**config.mk**
```make
export PLATFORM = asap7
export DESIGN_NAME = seq_multiplier_flat
export DESIGN_NICKNAME = d
export VERILOG_FILES = /design/src/rtl/seq_multiplier_if.sv /design/src/rtl/seq_multiplier.sv /design/src/flat_wrapper.sv
export SDC_FILE = /design/constraint.sdc
export NUM_CORES = 1
export LEC_CHECK = 0
export ABC_CLOCK_PERIOD_IN_PS = 311
export BUFFER_PORTS_ARGS = -buffer_cell BUFx2_ASAP7_75t_R
export CAP_MARGIN = 15
export CORE_MARGIN = 1
export CORE_UTILIZATION = 50
export CORNER = TC
export CTS_CLUSTER_DIAMETER = 40
export DETAILED_ROUTE_END_ITERATION = 8
export GPL_TIMING_DRIVEN = 0
export PLACE_DENSITY = 0.69
export RECOVER_POWER = 50
export SLEW_MARGIN = 20
export SYNTH_ARGS = -nofsm -noshare
export SYNTH_HDL_FRONTEND = slang
export SYNTH_SLANG_ARGS = --single-unit
```
**constraint.sdc**
```tcl
# times in ps, capacitances in fF
create_clock -name clk -period 311 [get_ports clk]
set_input_delay 15.55 -clock clk [delete_from_list [all_inputs] [get_ports clk]]
set_output_delay 15.55 -clock clk [all_outputs]
set_load 2 [all_outputs]
```
**src/rtl/seq_multiplier_if.sv**
```systemverilog
// Handshake and data bundle for seq_multiplier.
//   start       : request, sampled only while busy=0
//   signed_mode : 1 = operands are two's-complement, 0 = unsigned
//   A, B        : multiplicand / multiplier, sampled with start
//   busy        : operation in progress
//   done        : one-cycle pulse, C holds a new product
//   C           : product register (2*WIDTH bits)
interface seq_multiplier_if #(
    parameter int unsigned WIDTH = 4
);
    logic                   start;
    logic                   signed_mode;
    logic [WIDTH-1:0]       A;
    logic [WIDTH-1:0]       B;
    logic                   busy;
    logic                   done;
    logic [2*WIDTH-1:0]     C;

    modport master (
        output start, signed_mode, A, B,
        input  busy, done, C
    );

    modport slave (
        input  start, signed_mode, A, B,
        output busy, done, C
    );
endinterface

```
**src/rtl/seq_multiplier.sv**
```systemverilog
// Multi-cycle shift-add multiplier, unsigned or signed per operation.
// Operands are reduced to magnitudes on accept, multiplied over WIDTH
// iterations, and the sign is reapplied in a final FIX cycle.
//   clk   : rising-edge clock
//   rst_n : synchronous reset, active low
//   bus   : start/signed_mode/A/B in, busy/done/C out (all outputs registered)
module seq_multiplier #(
    parameter int unsigned WIDTH = 4,
    parameter int unsigned CNT_W = 3
) (
    input logic             clk,
    input logic             rst_n,
    seq_multiplier_if.slave bus
);

    typedef enum logic [1:0] {StIdle, StCalc, StFix} state_e;

    state_e               state;
    logic [WIDTH-1:0]     mcand;
    logic [WIDTH-1:0]     mplier;
    logic [2*WIDTH:0]     acc;
    logic [CNT_W-1:0]     cnt;
    logic                 neg;
    logic                 busy_q;
    logic                 done_q;
    logic [2*WIDTH-1:0]   c_q;

    logic [WIDTH-1:0]     mag_a;
    logic [WIDTH-1:0]     mag_b;
    logic [WIDTH:0]       sum;
    logic [2*WIDTH:0]     acc_add;
    logic [2*WIDTH:0]     acc_next;

    always_comb begin
        // The most-negative operand negates to itself, which read unsigned
        // is exactly its magnitude 2^(WIDTH-1).
        mag_a    = (bus.signed_mode && bus.A[WIDTH-1]) ? ('0 - bus.A) : bus.A;
        mag_b    = (bus.signed_mode && bus.B[WIDTH-1]) ? ('0 - bus.B) : bus.B;
        sum      = {1'b0, acc[2*WIDTH-1:WIDTH]} + {1'b0, mcand};
        acc_add  = mplier[0] ? {sum, acc[WIDTH-1:0]} : acc;
        acc_next = acc_add >> 1;
    end

    always_ff @(posedge clk) begin
        if (!rst_n) begin
            state  <= StIdle;
            mcand  <= '0;
            mplier <= '0;
            acc    <= '0;
            cnt    <= '0;
            neg    <= 1'b0;
            busy_q <= 1'b0;
            done_q <= 1'b0;
            c_q    <= '0;
        end else begin
            done_q <= 1'b0;
            unique case (state)
                StIdle: begin
                    if (bus.start) begin
                        mcand  <= mag_a;
                        mplier <= mag_b;
                        neg    <= bus.signed_mode & (bus.A[WIDTH-1] ^ bus.B[WIDTH-1]);
                        acc    <= '0;
                        cnt    <= '0;
                        busy_q <= 1'b1;
                        state  <= StCalc;
                    end
                end
                StCalc: begin
                    acc    <= acc_next;
                    mplier <= mplier >> 1;
                    cnt    <= cnt + CNT_W'(1);
                    if (cnt == CNT_W'(WIDTH - 1)) begin
                        state <= StFix;
                    end
                end
                StFix: begin
                    // Magnitude product fits in 2*WIDTH bits, so negation is exact.
                    c_q    <= neg ? ('0 - acc[2*WIDTH-1:0]) : acc[2*WIDTH-1:0];
                    done_q <= 1'b1;
                    busy_q <= 1'b0;
                    state  <= StIdle;
                end
                default: state <= StIdle;
            endcase
        end
    end

    assign bus.busy = busy_q;
    assign bus.done = done_q;
    assign bus.C    = c_q;

endmodule

```
**src/flat_wrapper.sv**
```systemverilog
// flat-port wrapper written by rule: the top's interface ports become plain ports
module seq_multiplier_flat 
#(
    parameter int unsigned WIDTH = 4,
    parameter int unsigned CNT_W = 3
)
  (clk, rst_n, bus_start, bus_signed_mode, bus_A, bus_B, bus_busy, bus_done, bus_C);
  seq_multiplier_if #(.WIDTH(WIDTH)) bus_i ();
  input logic clk;
  input logic rst_n;
  input wire logic [$bits(bus_i.start)-1:0] bus_start;
  input wire logic [$bits(bus_i.signed_mode)-1:0] bus_signed_mode;
  input wire logic [$bits(bus_i.A)-1:0] bus_A;
  input wire logic [$bits(bus_i.B)-1:0] bus_B;
  output wire logic [$bits(bus_i.busy)-1:0] bus_busy;
  output wire logic [$bits(bus_i.done)-1:0] bus_done;
  output wire logic [$bits(bus_i.C)-1:0] bus_C;
  assign bus_i.start = bus_start;
  assign bus_i.signed_mode = bus_signed_mode;
  assign bus_i.A = bus_A;
  assign bus_i.B = bus_B;
  assign bus_busy = bus_i.busy;
  assign bus_done = bus_i.done;
  assign bus_C = bus_i.C;
  seq_multiplier #(.WIDTH(WIDTH), .CNT_W(CNT_W)) u_core (.clk(clk), .rst_n(rst_n), .bus(bus_i));
endmodule
```
**asap7_excerpts/config.mk**
```make
# Excerpt of asap7/config.mk
# The design's config.mk overrides what is set with ?=.
export DONT_USE_CELLS          = *x1p*_ASAP7* *xp*_ASAP7*
export DONT_USE_CELLS          += SDF* ICG*
export IO_PLACER_H             ?= M4
export IO_PLACER_V             ?= M5
export MIN_ROUTING_LAYER       ?= M2
export MIN_CLK_ROUTING_LAYER   ?= M4
export MAX_ROUTING_LAYER       ?= M7
```
**asap7_excerpts/tech.lef**
```lef
# Excerpt of asap7/lef/asap7_tech_1x_201209.lef
LAYER M1
  TYPE ROUTING ;
  DIRECTION VERTICAL ;
  PITCH 0.036 ;
  WIDTH 0.018 ;
END M1
LAYER M2
  TYPE ROUTING ;
  DIRECTION HORIZONTAL ;
  WIDTH 0.018 ;
  PITCH 0.045 0.036 ;
END M2
LAYER M3
  TYPE ROUTING ;
  DIRECTION VERTICAL ;
  PITCH 0.036 ;
  WIDTH 0.018 ;
END M3
LAYER M4
  TYPE ROUTING ;
  DIRECTION HORIZONTAL ;
  PITCH 0.048 ;
  WIDTH 0.024 ;
END M4
LAYER M5
  TYPE ROUTING ;
  DIRECTION VERTICAL ;
  PITCH 0.048 ;
  WIDTH 0.024 ;
END M5
LAYER M6
  TYPE ROUTING ;
  DIRECTION HORIZONTAL ;
  PITCH 0.064 ;
  WIDTH 0.032 ;
END M6
LAYER M7
  TYPE ROUTING ;
  DIRECTION VERTICAL ;
  PITCH 0.064 ;
  WIDTH 0.032 ;
  TYPE ROUTING ;
  DIRECTION VERTICAL ;
END M7
# Excerpt of asap7/lef/asap7sc7p5t_28_R_1x_220121a.lef
SITE asap7sc7p5t
  CLASS CORE ;
  SIZE 0.054 BY 0.270 ;
END asap7sc7p5t
```
**asap7_excerpts/setRC.tcl**
```tcl
# Excerpt of asap7/setRC.tcl
# kohm/um and fF/um, for estimates until the routed wires are extracted.
set_layer_rc -layer M2 -resistance 4.62311E-02 -capacitance 1.84542E-01
set_layer_rc -layer M3 -resistance 3.63251E-02 -capacitance 1.53955E-01
set_layer_rc -layer M4 -resistance 2.03083E-02 -capacitance 1.89434E-01
set_layer_rc -layer M5 -resistance 1.93005E-02 -capacitance 1.71593E-01
set_layer_rc -layer M6 -resistance 1.18619E-02 -capacitance 1.76146E-01
set_layer_rc -layer M7 -resistance 1.25311E-02 -capacitance 1.47030E-01
set_wire_rc -signal -resistance 3.23151E-02 -capacitance 1.73323E-01
set_wire_rc -clock -resistance 5.13971E-02 -capacitance 1.44549E-01
```
**asap7_excerpts/cells.lib**
```liberty
/* An excerpt, not the whole library; the values are those that the flow read. Cells: for some kinds
   of gate, the type with the most total area after synthesis of the first run. It also covers part
   of the worst setup path after layout of the first run. Some of that path's arcs have their delay
   table, with only the index points near the path's slews and loads. Of an arc's conditions, only
   those that set its delay on the path are kept. The other tables are samples, cut to their first
   index points. All files have the units and conditions of the first. Everything else is left out.
   */
/* asap7/lib/NLDM/asap7sc7p5t_INVBUF_RVT_TT_nldm_220122.lib.gz */
library (asap7sc7p5t_INVBUF_RVT_TT_nldm_211120) {
  delay_model : table_lookup;
  capacitive_load_unit (1,ff);
  leakage_power_unit : "1pW";
  time_unit : "1ps";
  voltage_unit : "1V";
  nom_temperature : 25;
  nom_voltage : 0.7;
  operating_conditions (PVT_0P7V_25C) {
    process : 1;
    temperature : 25;
    voltage : 0.7;
  }
  lu_table_template (delay_template_7x7_x1) {
    variable_1 : input_net_transition;
    variable_2 : total_output_net_capacitance;
  }
  cell (BUFx4f_ASAP7_75t_R) {
    area : 0.11664;
    pin (Y) {
      direction : output;
      function : "A";
      max_capacitance : 184.32;
      timing () {
        related_pin : "A";
        timing_sense : positive_unate;
        timing_type : combinational;
        cell_fall (delay_template_7x7_x1) {
          index_1 ("20, 40");
          index_2 ("2.88, 5.76, 11.52");
          values ( \
            "22.941, 25.9408, 31.1485", \
            "29.1482, 32.2832, 37.5894" \
          );
        }
      }
    }
    pin (A) {
      direction : input;
      capacitance : 1.00419;
    }
  }
  cell (INVx1_ASAP7_75t_R) {
    area : 0.04374;
    leakage_power () {
      value : 51.1588;
    }
    pin (Y) {
      direction : output;
      function : "!A";
      max_capacitance : 46.08;
    }
    pin (A) {
      direction : input;
      capacitance : 0.619928;
    }
  }
}
/* asap7/lib/NLDM/asap7sc7p5t_OA_RVT_TT_nldm_211120.lib.gz */
library (asap7sc7p5t_OA_RVT_TT_nldm_211120) {
  lu_table_template (delay_template_7x7_x1) {
    variable_1 : input_net_transition;
    variable_2 : total_output_net_capacitance;
  }
  cell (OA21x2_ASAP7_75t_R) {
    area : 0.10206;
    pin (Y) {
      direction : output;
      function : "(A1 * B) + (A2 * B)";
      max_capacitance : 92.16;
      timing () {
        related_pin : "B";
        timing_sense : positive_unate;
        timing_type : combinational;
        when : "(A1 * !A2)";
        cell_fall (delay_template_7x7_x1) {
          index_1 ("5, 10, 20");
          index_2 ("1.44, 2.88, 5.76");
          values ( \
            "16.9089, 19.8966, 25.0504", \
            "18.7101, 21.695, 26.8477", \
            "22.3075, 25.2924, 30.4652" \
          );
        }
      }
    }
    pin (A1) {
      direction : input;
      capacitance : 0.554684;
    }
    pin (A2) {
      direction : input;
      capacitance : 0.584891;
    }
    pin (B) {
      direction : input;
      capacitance : 0.572654;
    }
  }
  cell (OAI22x1_ASAP7_75t_R) {
    area : 0.1458;
    leakage_power () {
      value : 175.944;
    }
    pin (Y) {
      direction : output;
      function : "(!A1 * !A2) + (!B1 * !B2)";
      max_capacitance : 46.08;
      timing () {
        related_pin : "B1";
        timing_sense : negative_unate;
        timing_type : combinational;
        when : "(A1 * A2 * !B2)";
        cell_rise (delay_template_7x7_x1) {
          index_1 ("5, 10, 20");
          index_2 ("0.72, 1.44, 2.88");
          values ( \
            "12.1589, 14.997, 20.6218", \
            "13.4976, 16.3431, 21.9972", \
            "16.0716, 18.9829, 24.6691" \
          );
        }
      }
    }
    pin (A1) {
      direction : input;
      capacitance : 1.07027;
    }
    pin (A2) {
      direction : input;
      capacitance : 1.2082;
    }
    pin (B1) {
      direction : input;
      capacitance : 0.978748;
    }
    pin (B2) {
      direction : input;
      capacitance : 1.12179;
    }
  }
}
/* asap7/lib/NLDM/asap7sc7p5t_SEQ_RVT_TT_nldm_220123.lib */
library (asap7sc7p5t_SEQ_RVT_TT_nldm_220123) {
  lu_table_template (delay_template_7x7) {
    variable_1 : input_net_transition;
    variable_2 : total_output_net_capacitance;
  }
  power_lut_template (passive_power_template_7x1) {
    variable_1 : input_transition_time;
  }
  cell (DFFHQNx1_ASAP7_75t_R) {
    area : 0.2916;
    leakage_power () {
      value : 229.737;
    }
    pin (QN) {
      direction : output;
      function : "IQN";
      max_capacitance : 46.08;
      timing () {
        related_pin : "CLK";
        timing_sense : non_unate;
        timing_type : rising_edge;
        cell_fall (delay_template_7x7) {
          index_1 ("10, 20, 40, 80");
          index_2 ("0.72, 1.44");
          values ( \
            "47.1353, 52.3665", \
            "50.4067, 55.6394", \
            "56.0443, 61.2689", \
            "63.7522, 69.0054" \
          );
        }
      }
    }
    pin (CLK) {
      direction : input;
      capacitance : 0.474736;
      internal_power () {
        when : "(!D * !QN)";
        fall_power (passive_power_template_7x1) {
          index_1 ("5, 10, 20");
          values ( \
            "0.573837, 0.570405, 0.564506" \
          );
        }
      }
    }
    pin (D) {
      direction : input;
      capacitance : 0.558822;
    }
    ff (IQN,IQNN) {
      clocked_on : "CLK";
      next_state : "!D";
    }
  }
}
/* asap7/lib/NLDM/asap7sc7p5t_SIMPLE_RVT_TT_nldm_211120.lib.gz */
library (asap7sc7p5t_SIMPLE_RVT_TT_nldm_211120) {
  lu_table_template (delay_template_7x7_x1) {
    variable_1 : input_net_transition;
    variable_2 : total_output_net_capacitance;
  }
  cell (AND3x1_ASAP7_75t_R) {
    area : 0.08748;
    leakage_power () {
      value : 100.76;
    }
    pin (Y) {
      direction : output;
      function : "(A * B * C)";
      max_capacitance : 46.08;
    }
    pin (A) {
      direction : input;
      capacitance : 0.589755;
    }
    pin (B) {
      direction : input;
      capacitance : 0.553015;
    }
    pin (C) {
      direction : input;
      capacitance : 0.55229;
    }
  }
  cell (MAJx2_ASAP7_75t_R) {
    area : 0.13122;
    pin (Y) {
      direction : output;
      function : "(A * B) + (A * C) + (B * C)";
      max_capacitance : 92.16;
      timing () {
        related_pin : "C";
        timing_sense : positive_unate;
        timing_type : combinational;
        when : "(!A * B)";
        cell_fall (delay_template_7x7_x1) {
          index_1 ("5, 10, 20");
          index_2 ("1.44, 2.88");
          values ( \
            "27.1026, 30.654", \
            "28.7274, 32.2831", \
            "31.6061, 35.1627" \
          );
        }
      }
    }
    pin (A) {
      direction : input;
      capacitance : 0.597618;
    }
    pin (B) {
      direction : input;
      capacitance : 1.12771;
    }
    pin (C) {
      direction : input;
      capacitance : 0.95901;
    }
  }
  cell (NAND2x1_ASAP7_75t_R) {
    area : 0.08748;
    pin (Y) {
      direction : output;
      function : "(!A) + (!B)";
      max_capacitance : 46.08;
      timing () {
        related_pin : "B";
        timing_sense : negative_unate;
        timing_type : combinational;
        cell_fall (delay_template_7x7_x1) {
          index_1 ("20, 40, 80");
          index_2 ("0.72, 1.44");
          values ( \
            "10.2158, 13.1088", \
            "12.9037, 16.8992", \
            "15.9811, 21.3879" \
          );
        }
      }
    }
    pin (A) {
      direction : input;
      capacitance : 0.990183;
    }
    pin (B) {
      direction : input;
      capacitance : 0.990331;
    }
  }
  cell (OR2x2_ASAP7_75t_R) {
    area : 0.08748;
    pin (Y) {
      direction : output;
      function : "(A) + (B)";
      max_capacitance : 92.16;
      timing () {
        related_pin : "A";
        timing_sense : positive_unate;
        timing_type : combinational;
        cell_fall (delay_template_7x7_x1) {
          index_1 ("10, 20");
          index_2 ("1.44, 2.88");
          values ( \
            "24.6665, 28.09", \
            "27.2694, 30.695" \
          );
        }
      }
    }
    pin (A) {
      direction : input;
      capacitance : 0.506717;
    }
    pin (B) {
      direction : input;
      capacitance : 0.520764;
    }
  }
  cell (XNOR2x2_ASAP7_75t_R) {
    area : 0.16038;
    leakage_power () {
      value : 236.537;
    }
    pin (Y) {
      direction : output;
      function : "(A * B) + (!A * !B)";
      max_capacitance : 92.16;
    }
    pin (A) {
      direction : input;
      capacitance : 0.972655;
    }
    pin (B) {
      direction : input;
      capacitance : 0.940348;
    }
  }
}
```
==> The excerpt's cells in the synthesized netlist of the first run <==
{ "synth_cell_usage": {"columns": ["cell_type", "n", "area_um2"], "rows": [
  ["DFFHQNx1", 32, 9.331],
  ["OAI22x1", 13, 1.895],
  ["XNOR2x2", 8, 1.283],
  ["INVx1", 26, 1.137],
  ["AND3x1", 11, 0.962],
  ["NAND2x1", 11, 0.962],
  ["OA21x2", 6, 0.612],
  ["MAJx2", 2, 0.262],
  ["OR2x2", 3, 0.262],
  ["BUFx4f", 1, 0.117],
  ["types not in the excerpt (21)", 69, 7.611],
  ["total", 182, 24.436]
]} }

==> Worst setup path after layout of the first run, arc by arc <==
With extracted wires. A load is pins plus wire; the timer also models wire resistance, so a delay can differ from the table's value at that load.
{ "layout_launch": {"path_kind": "reg-to-reg", "launch_clk_at_ps": 50.4} }
{ "layout_arcs": {"columns": ["cell_type", "pins", "edge_in_out", "wire_delay_in_ps", "input_transition_ps", "fanout", "output_load_fF", "cell_delay_ps", "t_out_ps"], "rows": [
  ["DFFHQNx1", "CLK -> QN", "rise -> fall", 0.0, 30.4, 1, 1.11, 56.1, 106.5],
  ["BUFx4f", "A -> Y", "fall -> fall", 0.1, 21.9, 6, 6.13, 26.7, 133.3],
  ["OR2x2", "A -> Y", "fall -> fall", 0.5, 15.6, 2, 1.84, 27.0, 160.8],
  ["MAJx2", "C -> Y", "fall -> fall", 0.2, 13.4, 1, 1.07, 28.8, 189.8],
  ["MAJx2", "C -> Y", "fall -> fall", 0.1, 11.4, 1, 1.53, 29.3, 219.2],
  ["FAx1", "CI -> SN", "fall -> rise", 0.1, 12.8, 1, 1.07, 42.9, 262.2],
  ["NAND2x1", "B -> Y", "rise -> fall", 0.1, 49.3, 1, 0.69, 13.4, 275.7],
  ["OA21x2", "B -> Y", "fall -> fall", 0.1, 15.7, 1, 1.05, 19.9, 295.8],
  ["OAI22x1", "B1 -> Y", "fall -> rise", 0.0, 10.8, 1, 0.74, 13.8, 309.6]
]} }
{ "layout_capture": {"t_arrival_ps": 309.7, "required_time_ps": 346.8, "setup_slack_ps": 37.1} }

==> flow_summary.yaml, run 1 <==
clock_network:
  clock_path_buffers: 2
  cts_sinks: 32
  cts_tree: "done"
  insertion_delay_ps: 51
  cts_made_buffers: 5
  cts_root_buf: "BUFx2"
  clkSlewWorstSetupHoldPaths_ps: 30
  htreeDepth: 2
finish:
  area_growth_pct: 16.8
  fin_nets: 229
  drive_gt1_share_pct: 37.0
  antennaDiodeCount: 0
routing:
  routedWlPerCell_um: 1.38
  final_antenna_net_count: 0
  dr.first_iter.drc_count: 17
  m2_length_um: 134
  firstDrtPassIters: 2
  drcViolationCount: 0
  dr_wl_m4_um: 38
  via_per_inst: 5.96
  vias: 1586
  drt-total-wl_um: 368
  wl_m3_um: 183
floorplanning:
  ios: 22
  rows: 25
  dieArea_sq_um: 80.8
  start_util_pct: 52.4
  die_w_um: 8.99
  core_sq_um: 46.7
  die_h_um: 8.99
setup_path:
  critical_path.max_fanout: 6
  start_kind: "register"
  criticalPathCategory: "reg -> reg"
  worstSetupEndpointType: "register"
  crit_arrival_ps: 310
  worstReg2RegEnd: "u_core.acc[6]"
  timing.rr.start: "u_core.acc[4]"
  ff2ff_setup_slack_ps: 37
  cp.required_ps: 347
  reg2reg_depth: 8
timing:
  final.period_utilization_pct: 88.1
  setup-tns-final_ps: 0
  slew_headroom_pct: 74.1
  final_max_slew_viol_count: 0
  clock.fmax_mhz: 3650
  layout_setup_ws_ps: 37.1
  grt_setup_unrepaired: "no"
  whs_ps: 7.92
  worst_slew_pin_slew_ps: 83.0
  fin_skew_ps: 4.89
  setup_viol: 0
  hold_violations: 0
  period_minus_slack_ps: 274
yosys:
  synthDistinctLibCells: 31
  netlist_instances: 182
  synth_area_sq_um: 24.4
  yosys_warnings: 1
  synth_nets: 196
  seq_area_frac_synth_pct: 38.2
  syn_avg_cell_area_sq_um: 0.134
  synth_seq_cells: 32
power_and_ir_drop:
  powerDensity_nw_per_um2: 9240
  total_power_w: 0.000264
  p_leak_nw: 25.4
  peakVddDrop_mv: 2.04
grt:
  grt-ovfl-total: 0
  grt.m3_usage_pct: 12.8
  grtUsagem2_pct: 11.7
  grt_pass1_wl_um: 633
  grt_pass1_vias: 1538
  grt.busiest_layer: "M3"
  grt_max_degree: 11
  m4_usage_pct: 3.36
  globalRouteTotalUtil_pct: 6.31
placed_design:
  port_buffers: 21
  hpwl_um: 295
  routabilityCongestion: 0.492
  preCtsSetupSlack_ps: 43.6
worst_hold_path:
  min_path_type: "in -> reg"
  hold_depth: 3
  min_from: "bus_signed_mode"
  holdPathEnd: "u_core.neg"
flow_run:
  drv_cap: 0
outcome:
  status: "finished clean"
-- cell families after synthesis --
family,Yosys count,share of synthesized area [%]
AOI/OAI and AO/OA,47,22.6
xor gates and xnor gates,13,8.71
adders and majority gates,4,2.74
buffers and inverters,38,9.19
DFF,32,38.2
and+or+nand+nor,48,18.6
-- how the worst max path moves through the flow --
stage | from | end
floorplan | u_core.acc[4] | u_core.acc[6]
global placement | u_core.acc[4] | u_core.acc[6]
detailed placement | u_core.acc[4] | u_core.acc[6]
CTS | u_core.acc[4] | u_core.acc[6]
global route | u_core.acc[4] | u_core.acc[6]
finish | u_core.acc[4] | u_core.acc[6]
-- per-stage QoR --
step	util, %	area [sq um]	cells
floorplan	-	24.4	182
global placement	58.8	27.4	253
detailed placement	58.8	27.4	253
CTS	61.2	28.5	264
global route	61.2	28.5	266
finish	61.2	28.5	266
-- metal layers --
layer | vias to the layer above | share of wire, %
M7 | - | 0
M2 | 842 | 36
M5 | 0 | 3.0
M1 | 666 | -
M3 | 67 | 50
M6 | 0 | 0
M4 | 11 | 10
-- repair_timing --
item,in CTS,in global routing
gates resized for setup,0,0
endpoints found under the setup margin,0,0
hold buffers,3,2
setup buffers,0,0
hold endpoints to repair,3,2
-- flip-flops by register name, summed over array words and instances (netlist names) --
signal and count:
u_core.bus.C 8, u_core.acc 8, u_core.mcand 4, u_core.cnt 3, u_core.state 2, u_core.bus.done 1, u_core.neg 1, u_core.bus.busy 1
u_core.mplier 4
-- synthesized netlist by cell type --
| master | number | area, sq um |
|---|---|---|
| DFFHQNx1 | 32 | 9.33 |
| MAJx2 | 2 | 0.262 |
| AO221x1 | 1 | 0.146 |
| NOR2x1 | 6 | 0.525 |
| OAI21x1 | 4 | 0.467 |
| AO22x1 | 2 | 0.262 |
| INVx4 | 1 | 0.0875 |
| BUFx6f | 2 | 0.292 |
| XNOR2x1 | 3 | 0.525 |
| AND5x2 | 1 | 0.292 |
| INVx1 | 26 | 1.14 |
| OR3x1 | 6 | 0.525 |
| XOR2x2 | 2 | 0.321 |
| AND4x1 | 2 | 0.204 |
| OA211x2 | 5 | 0.583 |
| BUFx4f | 1 | 0.117 |
| AO21x1 | 11 | 0.962 |
| OA21x2 | 6 | 0.612 |
| BUFx3 | 2 | 0.175 |
| FAx1 | 2 | 0.408 |
| AND3x1 | 11 | 0.962 |
| AND2x2 | 6 | 0.525 |
| NAND2x1 | 11 | 0.962 |
| OR2x2 | 3 | 0.262 |
| BUFx2 | 6 | 0.437 |
| AND2x4 | 1 | 0.146 |
| XNOR2x2 | 8 | 1.28 |
| AO32x1 | 3 | 0.350 |
| AOI21x1 | 2 | 0.233 |
| OAI22x1 | 13 | 1.90 |
| NOR2x2 | 1 | 0.146 |
-- area by class of cell --
type | count | area [sq um]
buffer | 11 | 0.933
clock buffer | 8 | 0.889
fill | 263 | 18.1
inverter | 27 | 1.18
multi-input combinational | 112 | 12.9
sequential | 32 | 9.33
tap | 50 | 1.46
timing repair buffer | 26 | 1.90
-- critical path, cell delays in order, from the launching register on --
cell	delay, ps
DFFHQNx1	56
BUFx4f	27
OR2x2	27
MAJx2	29
MAJx2	29
FAx1	43
NAND2x1	13
OA21x2	20
OAI22x1	14
-- cells in the final DEF, fill, tap and decap left out, types with 2 or more instances in the layout --
| master | instances |
|---|---|
| FAx1 | 2 |
| OA211x2 | 5 |
| NOR2x1 | 6 |
| BUFx10 | 2 |
| AOI21x1 | 2 |
| XOR2x2 | 2 |
| XNOR2x2 | 8 |
| XNOR2x1 | 3 |
| OAI21x1 | 4 |
| BUFx2 | 39 |
| INVx1 | 27 |
| AO32x1 | 3 |
| AND4x1 | 2 |
| OR2x2 | 3 |
| AO21x1 | 11 |
| AO22x1 | 2 |
| DFFHQNx1 | 32 |
| MAJx2 | 2 |
| OA21x2 | 6 |
| OAI22x1 | 13 |
| BUFx4f | 2 |
| NAND2x1 | 11 |
| OR3x1 | 6 |
| AND3x1 | 11 |
| AND2x2 | 6 |
-- power by group --
group | leakage, nW | switching, W | internal [W]
combinational | 17.2 | 0.0000211 | 0.0000200
sequential | 7.08 | 0.00000492 | 0.000127
clock | 1.09 | 0.0000413 | 0.0000489
Note: power is estimated with default switching activity, not from simulation.
==> inputs of run 2 (changes only) <==
--- a/config.mk
+++ b/config.mk
@@ -5,16 +5,16 @@
 export SDC_FILE = /design/constraint.sdc
 export NUM_CORES = 1
 export LEC_CHECK = 0
-export ABC_CLOCK_PERIOD_IN_PS = 311
+export ABC_CLOCK_PERIOD_IN_PS = 230
 export BUFFER_PORTS_ARGS = -buffer_cell BUFx2_ASAP7_75t_R
 export CAP_MARGIN = 15
 export CORE_MARGIN = 1
-export CORE_UTILIZATION = 50
+export CORE_UTILIZATION = 52
 export CORNER = TC
 export CTS_CLUSTER_DIAMETER = 40
 export DETAILED_ROUTE_END_ITERATION = 8
 export GPL_TIMING_DRIVEN = 0
-export PLACE_DENSITY = 0.69
+export PLACE_DENSITY = 0.74
 export RECOVER_POWER = 50
 export SLEW_MARGIN = 20
 export SYNTH_ARGS = -nofsm -noshare
==> constraint.sdc (replaced) <==
# times in ps, capacitances in fF
create_clock -name clk -period 230 [get_ports clk]
set_input_delay 11.5 -clock clk [delete_from_list [all_inputs] [get_ports clk]]
set_output_delay 11.5 -clock clk [all_outputs]
set_load 2 [all_outputs]
==> flow_summary.yaml, run 2 (synthesis gave the netlist of run 1 again) <==
outcome:
  status: "finished with violations"
  violations: "setup timing"
worst_hold_path:
  min_path_type: "in -> reg"
setup_path:
  cpPeakStageDelay_ps: 58
  path_cells: "OR2x2, MAJx2, MAJx2, FAx1, NAND2x1, OA21x2, OAI22x1"
  start_kind: "register"
  criticalPathCategory: "reg -> reg"
  slowest_stage: "DFFHQNx1"
  worst_path_most_repeated_cell: "MAJx2"
  crit_arrival_ps: 293
  worstSetupEndpointType: "register"
  critPathBufInv: 0
  cp.required_ps: 275
  cp_top_family: "adder cells"
  critical_path.max_fanout: 2
power_and_ir_drop:
  peakVddDrop_mv: 2.21
  powerDensity_nw_per_um2: 11500
  p_leak_nw: 25.7
finish:
  fin_nets: 231
  antennaDiodeCount: 0
  layout_common_cells: "40 x BUFx2, 31 x DFFHQNx1, 25 x INVx1, 13 x OAI22x1"
  area_growth_pct: 17.2
  drive_gt1_share_pct: 39.4
  final_common_cell: "BUFx2"
placed_design:
  hpwl_um: 284
  preCtsSetupSlack_ps: -32.3
  routabilityCongestion: 0.490
  port_buffers: 21
routing:
  drt-total-wl_um: 363
  drcViolationCount: 0
  m2_length_um: 138
  routedWlPerCell_um: 1.35
  dr_wl_m4_um: 30
  maxUsedRoutingLayer: "M5"
  dr.first_iter.drc_count: 43
  wl_m3_um: 185
  vias: 1561
  via_per_inst: 5.82
  firstDrtPassIters: 4
  final_antenna_net_count: 0
timing:
  hold_violations: 0
  layout_setup_ws_ps: -17.4
  slew_headroom_pct: 72.4
  period_minus_slack_ps: 247
  setup_viol: 2
  clock.fmax_mhz: 4040
  grt_setup_unrepaired: "yes"
  final_max_slew_viol_count: 0
  worst_slew_pin_slew_ps: 88.4
  fin_skew_ps: 4.02
  final.period_utilization_pct: 108
  whs_ps: 5.45
floorplanning:
  die_h_um: 8.86
  core_sq_um: 45.9
  ios: 22
  dieArea_sq_um: 78.4
  die_w_um: 8.86
  start_util_pct: 53.2
  rows: 25
clock_network:
  clock_path_buffers: 2
  htreeDepth: 2
  cts_root_buf: "BUFx2"
  cts_tree: "done"
  insertion_delay_ps: 50
  cts_made_buffers: 5
  clkSlewWorstSetupHoldPaths_ps: 29
  cts_sinks: 32
grt:
  grt-ovfl-total: 0
  grt_max_degree: 11
  globalRouteTotalUtil_pct: 6.26
  grt_pass1_wl_um: 637
  grt_pass1_vias: 1568
flow_run:
  drv_cap: 0
==> run 2: cell count changes in the layout (fill, tap and decap cells not counted), sizes merged <==
cell	change
BUF	+2
==> run 2: final cells by class <==
type                            count  area (sq um)
Multi-Input combinational cell    112          12.9
Buffer                             10         0.889
Clock buffer                        8         0.627
Timing Repair Buffer               29          2.16
Tap cell                           50          1.46
Fill cell                         254          17.3
Inverter                           27          1.24
Sequential cell                    32          9.35
==> run 2: per-layer routing <==
layer / vias up / global-route usage [%]
M1: 669 / -
M2: 828 / 12.5
M3: 54 / 13.2
M4: 10 / 2.56
M5: 0 / 2.01
M6: 0 / 0
M7: - / 0
==> run 2: repair_timing <==
| action | in CTS | in global routing |
|---|---|---|
| pin swaps | 2 | 3 |
| hold buffers | 5 | 0 |
| setup buffers | 3 | 0 |
| hold endpoints to repair | 5 | 0 |
| resized for setup | 2 | 1 |
| endpoints found under the setup margin | 8 | 7 |
==> run 2: where the power goes <==
group / leakage (nW) / switching (W) / internal, W
clock: 0.614 / 0.0000526 / 0.0000384
sequential: 7.13 / 0.00000678 / 0.000173
combinational: 18.0 / 0.0000293 / 0.0000283
==> run 2: worst reg2reg max path, stage by stage, from the launching register on <==
cell and delay (ps):
DFFHQNx1 58, OR2x2 30, MAJx2 28, MAJx2 28
FAx1 44, NAND2x1 20, OA21x2 24, OAI22x1 11
==> run 2: worst paths after layout <==
path	from	end	slack, ps	cells past startpoint
worst max register to register	u_core.mcand[0]	u_core.acc[6]	-17	7
worst max-delay path	u_core.mcand[0]	u_core.acc[6]	-17	7
worst min register to register	u_core.bus.C[1]	u_core.bus.C[1]	51	1
worst min-delay path	bus_signed_mode	u_core.neg	5	3
==> run 2: metrics by stage <==
stage	instance area, sq um	TNS, ps	cells	total power, W	util (%)
finish	28.6	-24.8	268	0.000328	62.3
global route	28.6	-46.6	268	0.000338	62.3
CTS	28.7	-51.2	269	0.000331	62.6
detailed placement	27.5	-59.9	253	0.000242	59.8
global placement	27.5	-47.6	253	0.000241	59.8
floorplan	24.5	-37.2	182	0.000231	-
==> inputs of run 3 (changes only) <==
--- a/config.mk
+++ b/config.mk
@@ -5,16 +5,16 @@
 export SDC_FILE = /design/constraint.sdc
 export NUM_CORES = 1
 export LEC_CHECK = 0
-export ABC_CLOCK_PERIOD_IN_PS = 230
+export ABC_CLOCK_PERIOD_IN_PS = 240
 export BUFFER_PORTS_ARGS = -buffer_cell BUFx2_ASAP7_75t_R
 export CAP_MARGIN = 15
 export CORE_MARGIN = 1
-export CORE_UTILIZATION = 52
+export CORE_UTILIZATION = 58
 export CORNER = TC
 export CTS_CLUSTER_DIAMETER = 40
 export DETAILED_ROUTE_END_ITERATION = 8
 export GPL_TIMING_DRIVEN = 0
-export PLACE_DENSITY = 0.74
+export PLACE_DENSITY = 0.78
 export RECOVER_POWER = 50
 export SLEW_MARGIN = 20
 export SYNTH_ARGS = -nofsm -noshare
==> constraint.sdc (replaced) <==
# times in ps, capacitances in fF
create_clock -name clk -period 240 [get_ports clk]
set_input_delay 12 -clock clk [delete_from_list [all_inputs] [get_ports clk]]
set_output_delay 12 -clock clk [all_outputs]
set_load 2 [all_outputs]
==> flow_summary.yaml, run 3 (synthesis gave the netlist of run 1 again) <==
finish:
  layout_common_cells: "40 x BUFx2, 31 x DFFHQNx1, 26 x INVx1, 13 x OAI22x1"
  fin_util_pct: 71.4
  drive_gt1_share_pct: 38.8
  area_growth_pct: 16.6
  fin_nets: 232
  fillerInstances: 210
  antennaDiodeCount: 0
  final_common_cell: "BUFx2"
power_and_ir_drop:
  p_leak_nw: 25.5
  peakVddDrop_mv: 4.25
  powerDensity_nw_per_um2: 11200
setup_path:
  criticalPathCategory: "reg -> reg"
  crit_arrival_ps: 297
  start_kind: "register"
  worstSetupEndpointType: "register"
  critical_path.max_fanout: 2
  cp.required_ps: 290
timing:
  worst_slew_pin_slew_ps: 76.3
  final_max_slew_viol_count: 0
  fin_skew_ps: 6.03
  layout_setup_ws_ps: -6.36
  setup_viol: 1
  period_minus_slack_ps: 246
  slew_headroom_pct: 76.2
  grt_setup_unrepaired: "yes"
  clock.fmax_mhz: 4060
  final.period_utilization_pct: 103
  hold_violations: 0
clock_network:
  clock_path_buffers: 2
  cts_made_buffers: 5
  clkSlewWorstSetupHoldPaths_ps: 31
  htreeDepth: 2
  cts_sinks: 32
  cts_tree: "done"
  cts_root_buf: "BUFx2"
  insertion_delay_ps: 52
outcome:
  violations: "setup timing"
  status: "finished with violations"
routing:
  firstDrtPassIters: 2
  drt-total-wl_um: 383
  vias: 1586
  drcViolationCount: 0
  dr_wl_m4_um: 35
  routedWlPerCell_um: 1.45
  dr.first_iter.drc_count: 23
  m2_length_um: 136
  via_per_inst: 5.98
  final_antenna_net_count: 0
  wl_m3_um: 201
floorplanning:
  die_h_um: 8.49
  dieArea_sq_um: 72.1
  die_w_um: 8.49
  ios: 22
  rows: 23
  core_sq_um: 39.9
  start_util_pct: 61.2
worst_hold_path:
  min_path_type: "in -> reg"
placed_design:
  hpwl_um: 303
  preCtsSetupSlack_ps: -25.6
  routabilityCongestion: 0.505
  port_buffers: 21
grt:
  grt_max_degree: 11
  globalRouteTotalUtil_pct: 7.40
  grt_pass1_wl_um: 654
  grt-ovfl-total: 0
  grt_pass1_vias: 1601
flow_run:
  drv_cap: 0
run 3: worst paths after layout:
| check | startpoint | end | slack [ps] | depth (start not counted) |
|---|---|---|---|---|
| hold reg to reg | u_core.bus.C[4] | u_core.bus.C[4] | 51 | 1 |
| hold / removal | bus_signed_mode | u_core.neg | 6 | 3 |
| setup reg to reg | u_core.acc[4] | u_core.acc[6] | -6 | 7 |
| setup / recovery | u_core.acc[4] | u_core.acc[6] | -6 | 7 |
run 3: worst max-delay path, cell delays in order (launching register included):
cell and delay (ps):
DFFHQNx1 59, OR2x2 30, MAJx2 28, MAJx2 28, FAx1 45, NAND2x1 20, OA21x2 24, OAI22x1 11
run 3: repair_timing:
item,4_1_cts,5_1_grt
hold buffers,6,0
gates resized for setup,0,1
pin swaps,2,2
hold endpoints to repair,5,0
setup buffers,2,1
setup endpoints to repair,3,7
run 3: layout make-up:
cell class                 instances  area [sq um]  share of cell area [%]
timing repair buffer              30          2.23                    7.83
clock buffer                       7         0.598                    2.10
clock inverter                     1        0.0729                   0.256
buffer                            10         0.816                    2.87
multi-input combinational        112          12.9                    45.1
tap                               46          1.34                    4.71
sequential                        32          9.35                    32.8
inverter                          27          1.22                    4.30
run 3: metrics by stage:
step | cells | setup TNS, ps | instance area [sq um] | hold WS, ps | total power [W]
after floorplan | 182 | -17.7 | 24.5 | 22.8 | 0.000221
after global placement | 249 | -23.6 | 27.3 | 51.6 | 0.000231
after detailed placement | 249 | -31.3 | 27.3 | 52.1 | 0.000232
after CTS | 265 | -21.4 | 28.6 | 4.59 | 0.000321
after global routing | 265 | -15.9 | 28.5 | 3.58 | 0.000329
final | 265 | -6.36 | 28.5 | 6.02 | 0.000320
run 3: routing by layer:
metal	vias to the layer above	share of wire, %	global-route usage [%]
M4	10	9.1	3.75
M5	0	2.3	2.69
M7	-	0	0
M6	0	0	0
M1	670	-	-
M2	848	36	13.4
M3	58	52	16.2
run 3: where the power goes:
group          total [W]  switching (W)  internal [W]  leakage (nW)
registers       0.000172     0.00000651      0.000165          7.13
clock network  0.0000924      0.0000544     0.0000379         0.691
logic          0.0000557      0.0000284     0.0000273          17.7
total           0.000320      0.0000893      0.000230          25.5
